### config.mk
export PLATFORM = ihp-sg13g2
export DESIGN_NAME = mi_rr_arbiter
export DESIGN_NICKNAME = d
export VERILOG_FILES = /design/src/rtl/mi_rr_arbiter.sv
export SDC_FILE = /design/constraint.sdc
export NUM_CORES = 1
export LEC_CHECK = 0
export ABC_AREA = 1
export BUFFER_PORTS_ARGS = -buffer_cell sg13g2_buf_2
export CORE_MARGIN = 18
export CORE_UTILIZATION = 30
export DETAILED_ROUTE_END_ITERATION = 6
export MAX_ROUTING_LAYER = Metal4
export PLACE_DENSITY_LB_ADDON = 0.08
export SYNTH_ARGS = -nofsm -noshare
export SYNTH_HDL_FRONTEND = slang
export SYNTH_SLANG_ARGS = --single-unit
export TNS_END_PERCENT = 100
### constraint.sdc
create_clock -name CLK -period 1.6 [get_ports CLK]
set_input_delay 0.32 -clock CLK [delete_from_list [all_inputs] [get_ports CLK]]
set_output_delay 0.32 -clock CLK [all_outputs]
set_load 0.01 [all_outputs]
### src/rtl/mi_rr_arbiter.sv
// Round-robin arbiter sharing one MI slave port among several MI masters.
// Read responses are routed back in order through a small ID FIFO.
module mi_rr_arbiter #(
    parameter int MASTERS         = 3,
    parameter int DATA_WIDTH      = 32,
    parameter int ADDR_WIDTH      = 32,
    parameter int MAX_OUTSTANDING = 8
) (
    input  logic                           CLK,
    input  logic                           RESET_N,
    input  logic [MASTERS*DATA_WIDTH-1:0]  RX_MI_DWR,
    input  logic [MASTERS*ADDR_WIDTH-1:0]  RX_MI_ADDR,
    input  logic [MASTERS*DATA_WIDTH/8-1:0] RX_MI_BE,
    input  logic [MASTERS-1:0]             RX_MI_RD,
    input  logic [MASTERS-1:0]             RX_MI_WR,
    output logic [MASTERS-1:0]             RX_MI_ARDY,
    output logic [DATA_WIDTH-1:0]          RX_MI_DRD,
    output logic [MASTERS-1:0]             RX_MI_DRDY,
    output logic [DATA_WIDTH-1:0]          TX_MI_DWR,
    output logic [ADDR_WIDTH-1:0]          TX_MI_ADDR,
    output logic [DATA_WIDTH/8-1:0]        TX_MI_BE,
    output logic                           TX_MI_RD,
    output logic                           TX_MI_WR,
    input  logic                           TX_MI_ARDY,
    input  logic [DATA_WIDTH-1:0]          TX_MI_DRD,
    input  logic                           TX_MI_DRDY,
    output logic                           ERR_UNEXP_DRDY
);

    localparam int IW = $clog2(MASTERS);
    localparam int CW = $clog2(MAX_OUTSTANDING + 1);
    localparam int PW = (MAX_OUTSTANDING > 1) ? $clog2(MAX_OUTSTANDING) : 1;
    localparam int BW = DATA_WIDTH / 8;

    typedef enum logic {IDLE, BUSY} state_e;

    state_e          state_q, state_d;
    logic [IW-1:0]   grant_q, grant_d;
    logic [IW-1:0]   ptr_q, ptr_d;
    logic [IW-1:0]   fifo_q [MAX_OUTSTANDING];
    logic [PW-1:0]   wr_q, rd_q;
    logic [CW-1:0]   cnt_q, cnt_d;
    logic            err_q;

    logic [MASTERS-1:0] req;
    logic            busy, fifo_full, fifo_empty;
    logic            g_rd, g_wr, accept, push, pop, found;
    logic [IW-1:0]   head;

    function automatic logic [PW-1:0] nxt(input logic [PW-1:0] p);
        return (p == PW'(MAX_OUTSTANDING - 1)) ? '0 : p + 1'b1;
    endfunction

    assign req        = RX_MI_RD | RX_MI_WR;
    assign busy       = (state_q == BUSY);
    assign fifo_full  = (cnt_q == CW'(MAX_OUTSTANDING));
    assign fifo_empty = (cnt_q == '0);
    assign head       = fifo_q[rd_q];

    always_comb begin
        g_rd       = 1'b0;
        g_wr       = 1'b0;
        TX_MI_ADDR = '0;
        TX_MI_DWR  = '0;
        TX_MI_BE   = '0;
        for (int i = 0; i < MASTERS; i++) begin
            if (grant_q == IW'(i)) begin
                g_rd       = RX_MI_RD[i];
                g_wr       = RX_MI_WR[i];
                TX_MI_ADDR = RX_MI_ADDR[i*ADDR_WIDTH +: ADDR_WIDTH];
                TX_MI_DWR  = RX_MI_DWR[i*DATA_WIDTH +: DATA_WIDTH];
                TX_MI_BE   = RX_MI_BE[i*BW +: BW];
            end
        end
    end

    // A master asserting RD and WR together gets only the write forwarded.
    assign TX_MI_WR  = busy & g_wr;
    assign TX_MI_RD  = busy & g_rd & ~g_wr & ~fifo_full;
    assign accept    = TX_MI_ARDY & (TX_MI_RD | TX_MI_WR);
    assign push      = TX_MI_RD & TX_MI_ARDY;
    assign pop       = TX_MI_DRDY & ~fifo_empty;
    assign RX_MI_DRD = TX_MI_DRD;
    assign ERR_UNEXP_DRDY = err_q;

    always_comb begin
        RX_MI_ARDY = '0;
        RX_MI_DRDY = '0;
        for (int i = 0; i < MASTERS; i++) begin
            RX_MI_ARDY[i] = accept & (grant_q == IW'(i));
            RX_MI_DRDY[i] = pop & (head == IW'(i));
        end
    end

    always_comb begin
        state_d = state_q;
        grant_d = grant_q;
        ptr_d   = ptr_q;
        found   = 1'b0;
        unique case (state_q)
            IDLE: begin
                for (int k = 0; k < MASTERS; k++) begin
                    if (!found && req[(int'(ptr_q) + k) % MASTERS]) begin
                        found   = 1'b1;
                        grant_d = IW'((int'(ptr_q) + k) % MASTERS);
                    end
                end
                if (found) state_d = BUSY;
            end
            BUSY: begin
                if (accept) begin
                    state_d = IDLE;
                    ptr_d   = (grant_q == IW'(MASTERS - 1)) ? '0 : grant_q + 1'b1;
                end else if (!g_rd && !g_wr) begin
                    state_d = IDLE;
                end
            end
        endcase
    end

    always_comb begin
        cnt_d = cnt_q;
        unique case ({push, pop})
            2'b10:   cnt_d = cnt_q + 1'b1;
            2'b01:   cnt_d = cnt_q - 1'b1;
            default: cnt_d = cnt_q;
        endcase
    end

    always_ff @(posedge CLK or negedge RESET_N) begin
        if (!RESET_N) begin
            state_q <= IDLE;
            grant_q <= '0;
            ptr_q   <= '0;
            wr_q    <= '0;
            rd_q    <= '0;
            cnt_q   <= '0;
            err_q   <= 1'b0;
        end else begin
            state_q <= state_d;
            grant_q <= grant_d;
            ptr_q   <= ptr_d;
            cnt_q   <= cnt_d;
            if (push) wr_q <= nxt(wr_q);
            if (pop)  rd_q <= nxt(rd_q);
            if (TX_MI_DRDY && fifo_empty) err_q <= 1'b1;
        end
    end

    always_ff @(posedge CLK) begin
        if (push) fifo_q[wr_q] <= grant_q;
    end

endmodule

# After elaboration in Yosys (flattened, before gate mapping)
# Memories as Yosys holds them, arrays and structs flattened.
# Index checks and enable logic that the tools add are counted.
# word_totals
register_bits	16
ramBits	16
in_bits	246
output_inout_bits	109
word_cells	107
n_memories	1
# classes
n_addsub	7
div_mod_pow	3
n_lt_le_gt_ge	3
n_eq_ne	9
n_mux	43
bitwise_logic	19
reduce_logical	15
# memory_table
name	depth	word_bits	read_ports	rd_ports_with_merged_regs	wr	line	rtl
fifo_q	8	2	1	0	1	40	logic [IW-1:0] fifo_q [MAX_OUTSTANDING];
# op_table
cell	count
2-to-1 mux 32 bit	6
less-than comparator 32 x 4 -> 1 bit (second input constant)	3
remainder unit 32 x 3 -> 32 bit (second input constant)	2
remainder unit 3 x 3 -> 32 bit (second input constant)	1
2-to-1 mux 1 bit	23
bitwise AND 1 bit	13
2-to-1 mux 4 bit	3
2-to-1 mux 2 bit	4
case mux 4 bit (2 select lines)	1
adder 3 x 1 -> 3 bit (second input constant)	2
binary-select mux 1 bit (select 2 bit)	3
equality test 2 x 1 -> 1 bit (second input constant)	3
equality test 2 bit (second input constant)	3
equality test 3 bit (second input constant)	2
2-to-1 mux 3 bit	2
adder 4 x 1 -> 4 bit (second input constant)	1
equality test 4 bit (second input constant)	1
logical AND 1 bit	4
zero test 1 bit	4
zero test 2 bit	2
zero test 4 bit	1
inverter 1 bit	4
AND reduction 2 bit	2
subtractor 4 x 1 -> 4 bit (second input constant)	1
8 further kinds	8

# Logic depth before layout (Yosys ltp)
# Gate-level depths: netlist of the first run.
# logic_depth
ltp_word	16
depth_mapped	14

# Worst setup path before layout of the first run
# Ideal clock, no wire load.
# synth_path
path_type	reg2out
from	register grant_q[1]
to	output port RX_MI_ARDY[0]
arrival_time_ns	1.008
t_required_ns	1.280
path_slack_ns	0.272
stages_incl_launch_ff	12
n_path_buf	2
cell_sequence	dfrbpq_1 > buf_8 > nor2_2 > buf_8 > nand2_2 > nand3_1 > nand2_1 > nor2_1 > o21ai_1 > inv_1 > nand2_1 > inv_1
# synth_between
elab_chain_len	10
elab_cells_between_ends	17
classes_between	2 x eq/ne; 6 x mux; 8 x bitwise; 1 x reduce/logical
# synth_lines
element	line	rtl
start, declared	38	logic [IW-1:0] grant_q, grant_d;
start signal, assigned	141	grant_q <= grant_d;
zero test 2 bit	67	if (grant_q == IW'(i)) begin
2-to-1 mux 1 bit (3 in a row)	67	
bitwise AND 1 bit / inverter 1 bit (equally long branches)	79	assign TX_MI_RD = busy & g_rd & ~g_wr & ~fifo_full;
bitwise AND 1 bit (*) (2 in a row)	79	
named net TX_MI_RD	22	output logic TX_MI_RD,
bitwise OR 1 bit (*)	80	assign accept = TX_MI_ARDY & (TX_MI_RD | TX_MI_WR);
bitwise AND 1 bit (*)	80	
bitwise AND 1 bit (*)	90	RX_MI_ARDY[i] = accept & (grant_q == IW'(i));
end, declared	16	output logic [MASTERS-1:0] RX_MI_ARDY,
# The timed path passes the listed nets; every way through them passes the cells marked *.

# Worst setup path in the final report of the first run
# layout_path
from	register grant_q[1]
to	output port TX_MI_BE[0]
# layout_between
elab_chain_len	4
elab_cells_between_ends	6
classes_between	2 x eq/ne; 3 x mux; 1 x reduce/logical
# layout_lines
element	line	rtl
zero test 2 bit	67	
2-to-1 mux 4 bit (2 in a row)	67	
2-to-1 mux 4 bit (*)	67	
end, declared	21	output logic [DATA_WIDTH/8-1:0] TX_MI_BE,
# Mark *: on every way between the ends. The rest lies on a longest branch, timed or not.

==> impl_metrics.env, run 1 <==
export IMPL_fmax_ghz=0.659
export IMPL_synth_most_common_cell="nand2_1"
export IMPL_wl_metal2_um=13900
export IMPL_critPathKind="register to primary output"
export IMPL_crit_arrival_ps=1200
export IMPL_antennaDiodeCount=0
export IMPL_cts_buffers=9
export IMPL_area_growth_pct=48.5
export IMPL_synth_top_area_cell="nand2_1"
export IMPL_status="finished clean"
export IMPL_place_gp_congestion=0.835
export IMPL_grt_total_usage_pct=14.5
export IMPL_core_area_mm2=0.0198
export IMPL_grt_max_degree=9
export IMPL_die_w_um=178
export IMPL_io_pins=355
export IMPL_min_period_ps=1520
export IMPL_final_core_util_pct=45.4
export IMPL_design_area_mm2=0.00899
export IMPL_maxCapViolCount=0
export IMPL_timing_hold_ws_ps=283
export IMPL_synth_cell_types=25
export IMPL_placed_cells=886
export IMPL_dr_wl_metal4_um=616
export IMPL_dr_wl_metal3_um=10800
export IMPL_max_vdd_ir_drop_mv=10.9
export IMPL_layout_nets=1149
export IMPL_dpl_hpwl_um=22500
export IMPL_wl_um=25300
export IMPL_synth_cells=593
export IMPL_synth_top_area_share_pct=32.5
export IMPL_rows=37
export IMPL_synth_flop_cell="dfrbpq_1"
export IMPL_setup_viol=0
export IMPL_grt_pass1_wl_um=35800
export IMPL_first_pass_iters=4
export IMPL_critPathSlowestCell="dfrbpq_2"
export IMPL_hold_violations=0
export IMPL_cp_required_ps=1280
export IMPL_hp_class="register to register"
export IMPL_dieArea_mm2=0.0317
export IMPL_grt_remaining_overflow=0
export IMPL_drt_iter0_drc=252
export IMPL_cp_end_kind="primary output"
export IMPL_rsz0062_at_grt="yes"
export IMPL_leakage_nw=713
export IMPL_max_slew_margin_rel_pct=90.2
export IMPL_antenna_found_initial=0
export IMPL_start_kind="register"
export IMPL_fin_cells=901
export IMPL_syn_cell_area_mm2=0.00605
export IMPL_synthTopCellsByArea="nand2_1 32%, dfrbpq_1 26%, nand3_1 13%"
export IMPL_cts_tree="done"
export IMPL_synth_common_cells="271 x nand2_1, 89 x nand3_1, 57 x buf_1"
export IMPL_ys_seq_area_share_pct=25.9
export IMPL_r2r_start="grant_q[1]"
export IMPL_vias=4718
export IMPL_drv_fanout=0
export IMPL_synth_area_per_cell_um2=10.2
export IMPL_min_period_over_period_pct=94.8
export IMPL_topRoutingLayerUsed="Metal4"
export IMPL_tap_cells=0
export IMPL_drv_slew=0
export IMPL_cp_max_fo=8
export IMPL_skew_ps=3.60
export IMPL_holdPathStages=1
export IMPL_nFillCells=1344
export IMPL_clock_latency_ps=170
export IMPL_cts_hold_fix_buffers=0
export IMPL_ys_seq_elements=32
export IMPL_r2r_cells=13
export IMPL_clk_path_buf_depth=2
export IMPL_slowest_delay_ps=200
export IMPL_grt_pass1_vias=4809
export IMPL_htreeDepth=3
export IMPL_r2r_end="fifo_q[4][1]"
export IMPL_cts_root_buffer="buf_8"
export IMPL_cp_common_cell="buf_2"
export IMPL_wl_per_cell_um=28.1
export IMPL_hold_path_startpoint="ERR_UNEXP_DRDY"
export IMPL_antenna_left=0
export IMPL_via_per_inst=5.24
export IMPL_yosys_warnings=1
export IMPL_drcViolationCount=0
export IMPL_postPlaceCellArea_mm2=0.00866
export IMPL_clock_sinks=32
export IMPL_io_buffers=290
export IMPL_tightest_slew_ps=245
export IMPL_clkTransAtPathRegs_ps=30
export IMPL_holdPathEnd="ERR_UNEXP_DRDY"
export IMPL_final_layout_size_suffix_gt1_share_pct=38.2
export IMPL_die_h_um=178
export IMPL_start_util_pct=30.6
export IMPL_path_cells="buf_2, nor2_2, buf_1, buf_2, nand2_1, nand3_1, buf_2"
export IMPL_regToRegSetupSlack_ps=220
export IMPL_power_density_mw_per_mm2=691
## power breakdown
group          internal [W]  total (W)  switching (W)
Clock              0.000411   0.000639       0.000227
Combinational       0.00164    0.00381        0.00217
Sequential          0.00156    0.00176       0.000206
## cell usage in the layout (no fill, tap or decap), types with 7 or more instances in the layout
| cell | netlist | routed |
|---|---|---|
| buf_2 | 1 | 308 |
| nand2_1 | 271 | 270 |
| nand3_1 | 89 | 89 |
| inv_1 | 42 | 41 |
| buf_1 | 57 | 35 |
| dfrbpq_1 | 32 | 30 |
| o21ai_1 | 21 | 21 |
| tiehi | 1 | 16 |
| nand2b_1 | 14 | 14 |
| nor2_1 | 15 | 13 |
| xnor2_1 | 9 | 9 |
| buf_8 | 2 | 9 |
| nand2_2 | 6 | 7 |
| nor3_2 | 6 | 7 |
| nor2b_1 | 7 | 7 |
## worst max-delay path by stage
stage,startpoint,to,slack [ps]
2_1_floorplan,grant_q[1],RX_MI_ARDY[0],270
3_3_place_gp,grant_q[0],TX_MI_BE[0],140
3_5_place_dp,grant_q[0],RX_MI_ARDY[0],100
4_1_cts,grant_q[0],TX_MI_BE[0],10
5_1_grt,grant_q[1],RX_MI_ARDY[2],-50
6_report,grant_q[1],TX_MI_BE[0],80
## cell type report
type | instances | area, um2 | share of cell area [%]
Multi-Input combinational cell | 453 | 3730 | 41.5
Timing Repair Buffer | 347 | 3110 | 34.6
Sequential cell | 32 | 1570 | 17.5
Inverter | 44 | 256 | 2.85
Clock buffer | 9 | 212 | 2.36
Tie cell | 16 | 116 | 1.29
## worst max-delay path: cells and delay by family (launching register included)
family                 cells  cell delay, ps
buffers and inverters      4             580
AND/OR/NAND/NOR            3             240
flip-flops                 1             200
## kinds of logic after synthesis
| family | Yosys count | share of synthesized area, % |
|---|---|---|
| xor+xnor | 9 | 2.16 |
| buf+inv | 107 | 12.7 |
| other cells | 1 | 0.120 |
| simple gates | 415 | 54.7 |
| compound gates | 29 | 4.47 |
| flops | 32 | 25.9 |
## registers in the layout, summed over array words and instances (netlist names)
signal          cells
ERR_UNEXP_DRDY      1
busy                1
cnt_q               4
fifo_q             16
grant_q             2
ptr_q               2
rd_q                3
wr_q                3
## through the flow
stage	worst slack (ps)	power [W]	setup TNS, ps
3_5_place_dp	98.6	0.00546	0
3_3_place_gp	141	0.00542	0
4_1_cts	10.9	0.00616	0
5_1_grt	-45.5	0.00672	-127
2_1_floorplan	272	0.00385	0
6_report	83.3	0.00621	0
## metal layers
layer,vias up,GRT usage [%]
Metal1,2450,-
Metal2,2155,26.3
Metal3,113,16.3
Metal4,0,0.401
Metal5,-,-
## what timing repair did
| item | CTS | global route |
|---|---|---|
| endpoints found under the hold margin | 0 | 0 |
| setup buffers | 0 | 6 |
| pin swaps | 2 | 4 |
| setup endpoints to repair | 50 | 44 |
| resized for setup | 15 | 12 |
(Power assumes the default switching activity.)
==> run 2, diff against run 1 <==
clock period = 1.8 ns   (was 1.6 ns; I/O delays follow)
==> run 2 against run 1 <==
  * Highest routed layer unchanged
  * Global-route usage is 0.14 points lower
  * Largest power group unchanged
  * Register-to-register slack better by 90 ps
  * Combinational power is 13% lower
==> impl_metrics.env, run 2 (same netlist as run 1, synthesis figures left out) <==
export IMPL_cts_tree="done"
export IMPL_vias=4771
export IMPL_fmax_ghz=0.602
export IMPL_antennaDiodeCount=0
export IMPL_antenna_left=0
export IMPL_grt_pass1_vias=4750
export IMPL_via_per_inst=5.35
export IMPL_setup_viol=0
export IMPL_min_period_ps=1660
export IMPL_fin_cells=891
export IMPL_worst_slack_ps=139
export IMPL_cts_hold_fix_buffers=0
export IMPL_drt_iter0_drc=278
export IMPL_final_layout_size_suffix_gt1_share_pct=38.4
export IMPL_nFillCells=1358
export IMPL_dr_wl_metal4_um=1130
export IMPL_core_area_mm2=0.0198
export IMPL_tightest_slew_ps=305
export IMPL_wl_per_cell_um=28.1
export IMPL_skew_ps=3.72
export IMPL_layout_nets=1139
export IMPL_topRoutingLayerUsed="Metal4"
export IMPL_dieArea_mm2=0.0317
export IMPL_cts_root_buffer="buf_8"
export IMPL_die_w_um=178
export IMPL_area_growth_pct=46.8
export IMPL_crit_path_end="TX_MI_ADDR[3]"
export IMPL_wl_metal2_um=13100
export IMPL_fin_tns_setup_ps=0
export IMPL_hold_violations=0
export IMPL_grt_remaining_overflow=0
export IMPL_drv_fanout=0
export IMPL_min_period_over_period_pct=92.3
export IMPL_design_area_mm2=0.00889
export IMPL_drv_slew=0
export IMPL_largest_register_ffs=16
export IMPL_placed_cells=880
export IMPL_htreeDepth=3
export IMPL_crit_arrival_ps=1300
export IMPL_antenna_found_initial=0
export IMPL_cp_end_kind="primary output"
export IMPL_reg_top3="fifo_q: 16 flops, cnt_q: 4 flops"
export IMPL_seqCellArea_mm2=0.00157
export IMPL_power_frac_seq_pct=28.7
export IMPL_grt_pass1_wl_um=35600
export IMPL_drcViolationCount=0
export IMPL_dpl_hpwl_um=22400
export IMPL_tap_cells=0
export IMPL_clk_path_buf_depth=2
export IMPL_critPathKind="register to primary output"
export IMPL_maxCapViolCount=0
export IMPL_grt_total_usage_pct=14.4
export IMPL_dr_wl_metal3_um=10800
export IMPL_multi_input_comb_area_mm2=0.00372
export IMPL_share_comb_of_total_power_pct=60.9
export IMPL_rows=37
export IMPL_grt_max_degree=9
export IMPL_final_common_cell="buf_2"
export IMPL_power_density_mw_per_mm2=612
export IMPL_r2r_end="fifo_q[5][1]"
export IMPL_io_buffers=290
export IMPL_first_pass_iters=4
export IMPL_clkTransAtPathRegs_ps=20
export IMPL_wl_um=25100
export IMPL_p_sw_w=0.00228
export IMPL_p_sw_share_pct=41.9
export IMPL_leakage_nw=717
export IMPL_place_gp_congestion=0.831
export IMPL_die_h_um=178
export IMPL_hp_class="register to register"
export IMPL_max_vdd_ir_drop_mv=13.3
export IMPL_status="finished clean"
export IMPL_cts_buffers=9
export IMPL_max_slew_margin_rel_pct=87.8
export IMPL_mostFrequentLayoutCells="313 x buf_2, 271 x nand2_1, 89 x nand3_1, 41 x inv_1, 31 x dfrbpq_1"
export IMPL_start_util_pct=30.6
export IMPL_power_share_clock_pct=10.3
export IMPL_cp_max_fo=8
export IMPL_cp_required_ps=1440
export IMPL_clock_latency_ps=170
export IMPL_place_ws_ps=126
export IMPL_largest_register="fifo_q"
export IMPL_r2r_cells=11
export IMPL_clock_sinks=32
export IMPL_r2r_start="grant_q[1]"
export IMPL_regToRegSetupSlack_ps=310
export IMPL_start_kind="register"
export IMPL_postPlaceCellArea_mm2=0.00861
export IMPL_p_int_w=0.00316
export IMPL_io_pins=355
export IMPL_critPathLaunch="grant_q[0]"
## run 2: worst max-delay path: stages, from the launching register on
cell      delay, ps
dfrbpq_2        220
nor2_2          110
buf_2           130
buf_2           130
buf_1           150
buf_2           160
nand2_1          70
nand3_1          60
buf_2            90
## run 2: repair_timing
| action | in CTS | in global routing |
|---|---|---|
| gates resized for setup | 4 | 22 |
| pin swaps | 0 | 1 |
| endpoints found under the setup margin | 26 | 54 |
| setup buffers | 0 | 2 |
| endpoints found under the hold margin | 0 | 0 |
## run 2: worst min path at each step
stage | start | end | slack [ps] | depth (start not counted)
after global placement | ERR_UNEXP_DRDY | ERR_UNEXP_DRDY | 280 | 1
final | ERR_UNEXP_DRDY | ERR_UNEXP_DRDY | 280 | 1
after detailed placement | ERR_UNEXP_DRDY | ERR_UNEXP_DRDY | 270 | 1
after floorplan | fifo_q[3][0] | fifo_q[3][0] | 270 | 2
after global routing | ERR_UNEXP_DRDY | ERR_UNEXP_DRDY | 300 | 1
after CTS | ERR_UNEXP_DRDY | ERR_UNEXP_DRDY | 290 | 1
## run 2: routing by layer
layer   track usage (%)  vias up
Metal3             15.8      149
Metal5                -        -
Metal4            0.229        0
Metal1                -     2425
Metal2             26.7     2197
## run 2: power groups by stage
stage	sequential [W]	clock, W	combinational, W
final	0.00156	0.000562	0.00331
after global routing	0.00160	0.000600	0.00369
after CTS	0.00156	0.000572	0.00327
after detailed placement	0.00157	0	0.00325
after global placement	0.00156	0	0.00324
after floorplan	0.00147	0	0.00195
## run 2: layout make-up
cell class | instances | area share (%)
flip-flops and latches | 32 | 17.7
multi-input cells | 453 | 41.8
inverters | 44 | 2.88
clock buffers | 9 | 2.39
repair buffers | 337 | 33.9
tie cells | 16 | 1.31
## run 2: through the flow
step / hold slack (ps) / utilization [%] / power (W)
2_1_floorplan: 268 / - / 0.00342
3_3_place_gp: 276 / 43.5 / 0.00480
3_5_place_dp: 275 / 43.5 / 0.00482
4_1_cts: 289 / 44.6 / 0.00541
5_1_grt: 302 / 44.9 / 0.00588
6_report: 281 / 44.9 / 0.00544
==> run 3, diff against run 2 <==
CORE_ASPECT_RATIO = 0.9   (was default)
==> run 3 against run 2 <==
  * Via count down 1.2%
  * Setup slack worse by 21 ps
  * Register-to-register slack hardly changed
  * Cell area is 0.39% lower
  * Maximum frequency fell by 1.3%
  * Sequential power is essentially flat
  * Core utilization decreased by 0.051 points
  * Critical endpoint is now TX_MI_ADDR[7]
==> impl_metrics.env, run 3 (same netlist as run 1, synthesis figures left out) <==
export IMPL_cts_root_buffer="buf_8"
export IMPL_cp_required_ps=1440
export IMPL_design_area_mm2=0.00885
export IMPL_reg_top3="fifo_q: 16 flops, cnt_q: 4 flops"
export IMPL_drcViolationCount=0
export IMPL_die_w_um=186
export IMPL_cp_max_fo=8
export IMPL_postPlaceCellArea_mm2=0.00858
export IMPL_grt_total_usage_pct=14.1
export IMPL_clock_latency_ps=170
export IMPL_area_growth_pct=46.2
export IMPL_power_share_clock_pct=10.4
export IMPL_maxCapViolCount=0
export IMPL_power_frac_seq_pct=28.8
export IMPL_largest_register_ffs=16
export IMPL_min_period_ps=1680
export IMPL_fmax_ghz=0.595
export IMPL_leakage_nw=718
export IMPL_antennaDiodeCount=0
export IMPL_hold_violations=0
export IMPL_core_area_mm2=0.0197
export IMPL_min_period_over_period_pct=93.4
export IMPL_drv_fanout=0
export IMPL_mostFrequentLayoutCells="302 x buf_2, 271 x nand2_1, 89 x nand3_1, 42 x inv_1, 33 x buf_1"
export IMPL_htreeDepth=3
export IMPL_nFillCells=1337
export IMPL_wl_um=24600
export IMPL_start_kind="register"
export IMPL_dieArea_mm2=0.0317
export IMPL_worst_slack_ps=118
export IMPL_first_pass_iters=4
export IMPL_antenna_found_initial=0
export IMPL_layout_nets=1137
export IMPL_hp_class="register to register"
export IMPL_p_sw_share_pct=42.1
export IMPL_place_ws_ps=163
export IMPL_grt_pass1_vias=4824
export IMPL_die_h_um=171
export IMPL_grt_remaining_overflow=0
export IMPL_via_per_inst=5.30
export IMPL_final_common_cell="buf_2"
export IMPL_io_buffers=290
export IMPL_largest_register="fifo_q"
export IMPL_cts_buffers=9
export IMPL_clk_path_buf_depth=2
export IMPL_dpl_hpwl_um=22100
export IMPL_tightest_slew_ps=287
export IMPL_drv_slew=0
export IMPL_cts_hold_fix_buffers=0
export IMPL_multi_input_comb_area_mm2=0.00372
export IMPL_start_util_pct=30.6
export IMPL_final_layout_size_suffix_gt1_share_pct=37.2
export IMPL_clkTransAtPathRegs_ps=20
export IMPL_rows=35
export IMPL_drt_iter0_drc=271
export IMPL_skew_ps=4.25
export IMPL_max_slew_margin_rel_pct=88.6
export IMPL_fin_cells=889
export IMPL_seqCellArea_mm2=0.00157
export IMPL_grt_pass1_wl_um=35300
export IMPL_p_sw_w=0.00228
export IMPL_cts_tree="done"
export IMPL_share_comb_of_total_power_pct=60.9
export IMPL_grt_max_degree=9
export IMPL_place_gp_congestion=0.839
export IMPL_p_int_w=0.00313
export IMPL_max_vdd_ir_drop_mv=37.0
export IMPL_critPathKind="register to primary output"
export IMPL_wl_per_cell_um=27.7
export IMPL_io_pins=355
export IMPL_antenna_left=0
export IMPL_power_density_mw_per_mm2=611
export IMPL_crit_arrival_ps=1320
export IMPL_clock_sinks=32
export IMPL_fin_tns_setup_ps=0
export IMPL_cp_end_kind="primary output"
export IMPL_vias=4716
export IMPL_placed_cells=877
export IMPL_final_core_util_pct=44.8
export IMPL_tap_cells=0
export IMPL_setup_viol=0
export IMPL_status="finished clean"
==> run 3: power groups by stage <==
stage / Clock, W / Combinational (W) / Sequential (W)
2_1_floorplan: 0 / 0.00195 / 0.00147
5_1_grt: 0.000606 / 0.00364 / 0.00159
4_1_cts: 0.000574 / 0.00326 / 0.00156
3_5_place_dp: 0 / 0.00323 / 0.00157
6_report: 0.000561 / 0.00329 / 0.00156
3_3_place_gp: 0 / 0.00322 / 0.00156
==> run 3: cell type report <==
type | count | share of cell area, %
clock buffers | 9 | 2.40
inverters | 44 | 2.87
flip-flops and latches | 32 | 17.8
repair buffers | 335 | 33.7
tie cells | 16 | 1.31
multi-input cells | 453 | 42.0
==> run 3: per-stage QoR <==
| stage | hold slack [ps] | total power (W) |
|---|---|---|
| finish | 281 | 0.00541 |
| global route | 303 | 0.00584 |
| CTS | 287 | 0.00539 |
| detailed placement | 274 | 0.00480 |
| global placement | 277 | 0.00478 |
| floorplan | 268 | 0.00342 |
==> run 3: metal layers <==
layer | global-route usage [%] | vias to the layer above | wire length (um)
Metal4 | 0.0853 | 0 | 570
Metal2 | 25.6 | 2200 | 13400
Metal5 | - | - | 0
Metal1 | - | 2423 | -
Metal3 | 16.0 | 93 | 10600
==> run 3: critical path: stages, from the launching register on <==
cell      delay (ps)
dfrbpq_2         220
inv_1             90
nor2_2           130
buf_1            150
buf_2            150
buf_1            160
nand2_1           90
nand3_1           70
buf_2             90
==> run 3: final timing paths <==
path | startpoint | to | slack, ps | cells past startpoint
worst max-delay path | grant_q[0] | TX_MI_ADDR[7] | 120 | 8
worst min-delay path | ERR_UNEXP_DRDY | ERR_UNEXP_DRDY | 280 | 1
worst max register to register | grant_q[0] | fifo_q[0][1] | 310 | 11
worst min register to register | ERR_UNEXP_DRDY | ERR_UNEXP_DRDY | 280 | 1
max in group asynchronous | RESET_N | ptr_q[1] | 1140 | 2
min in group asynchronous | RESET_N | cnt_q[1] | 380 | 1
==> run 3: repair_timing <==
item,CTS,global route
setup endpoints to repair,19,51
hold endpoints to repair,0,0
cloned,0,0
setup buffers,0,3
pin swaps,0,2
resized for setup,6,10
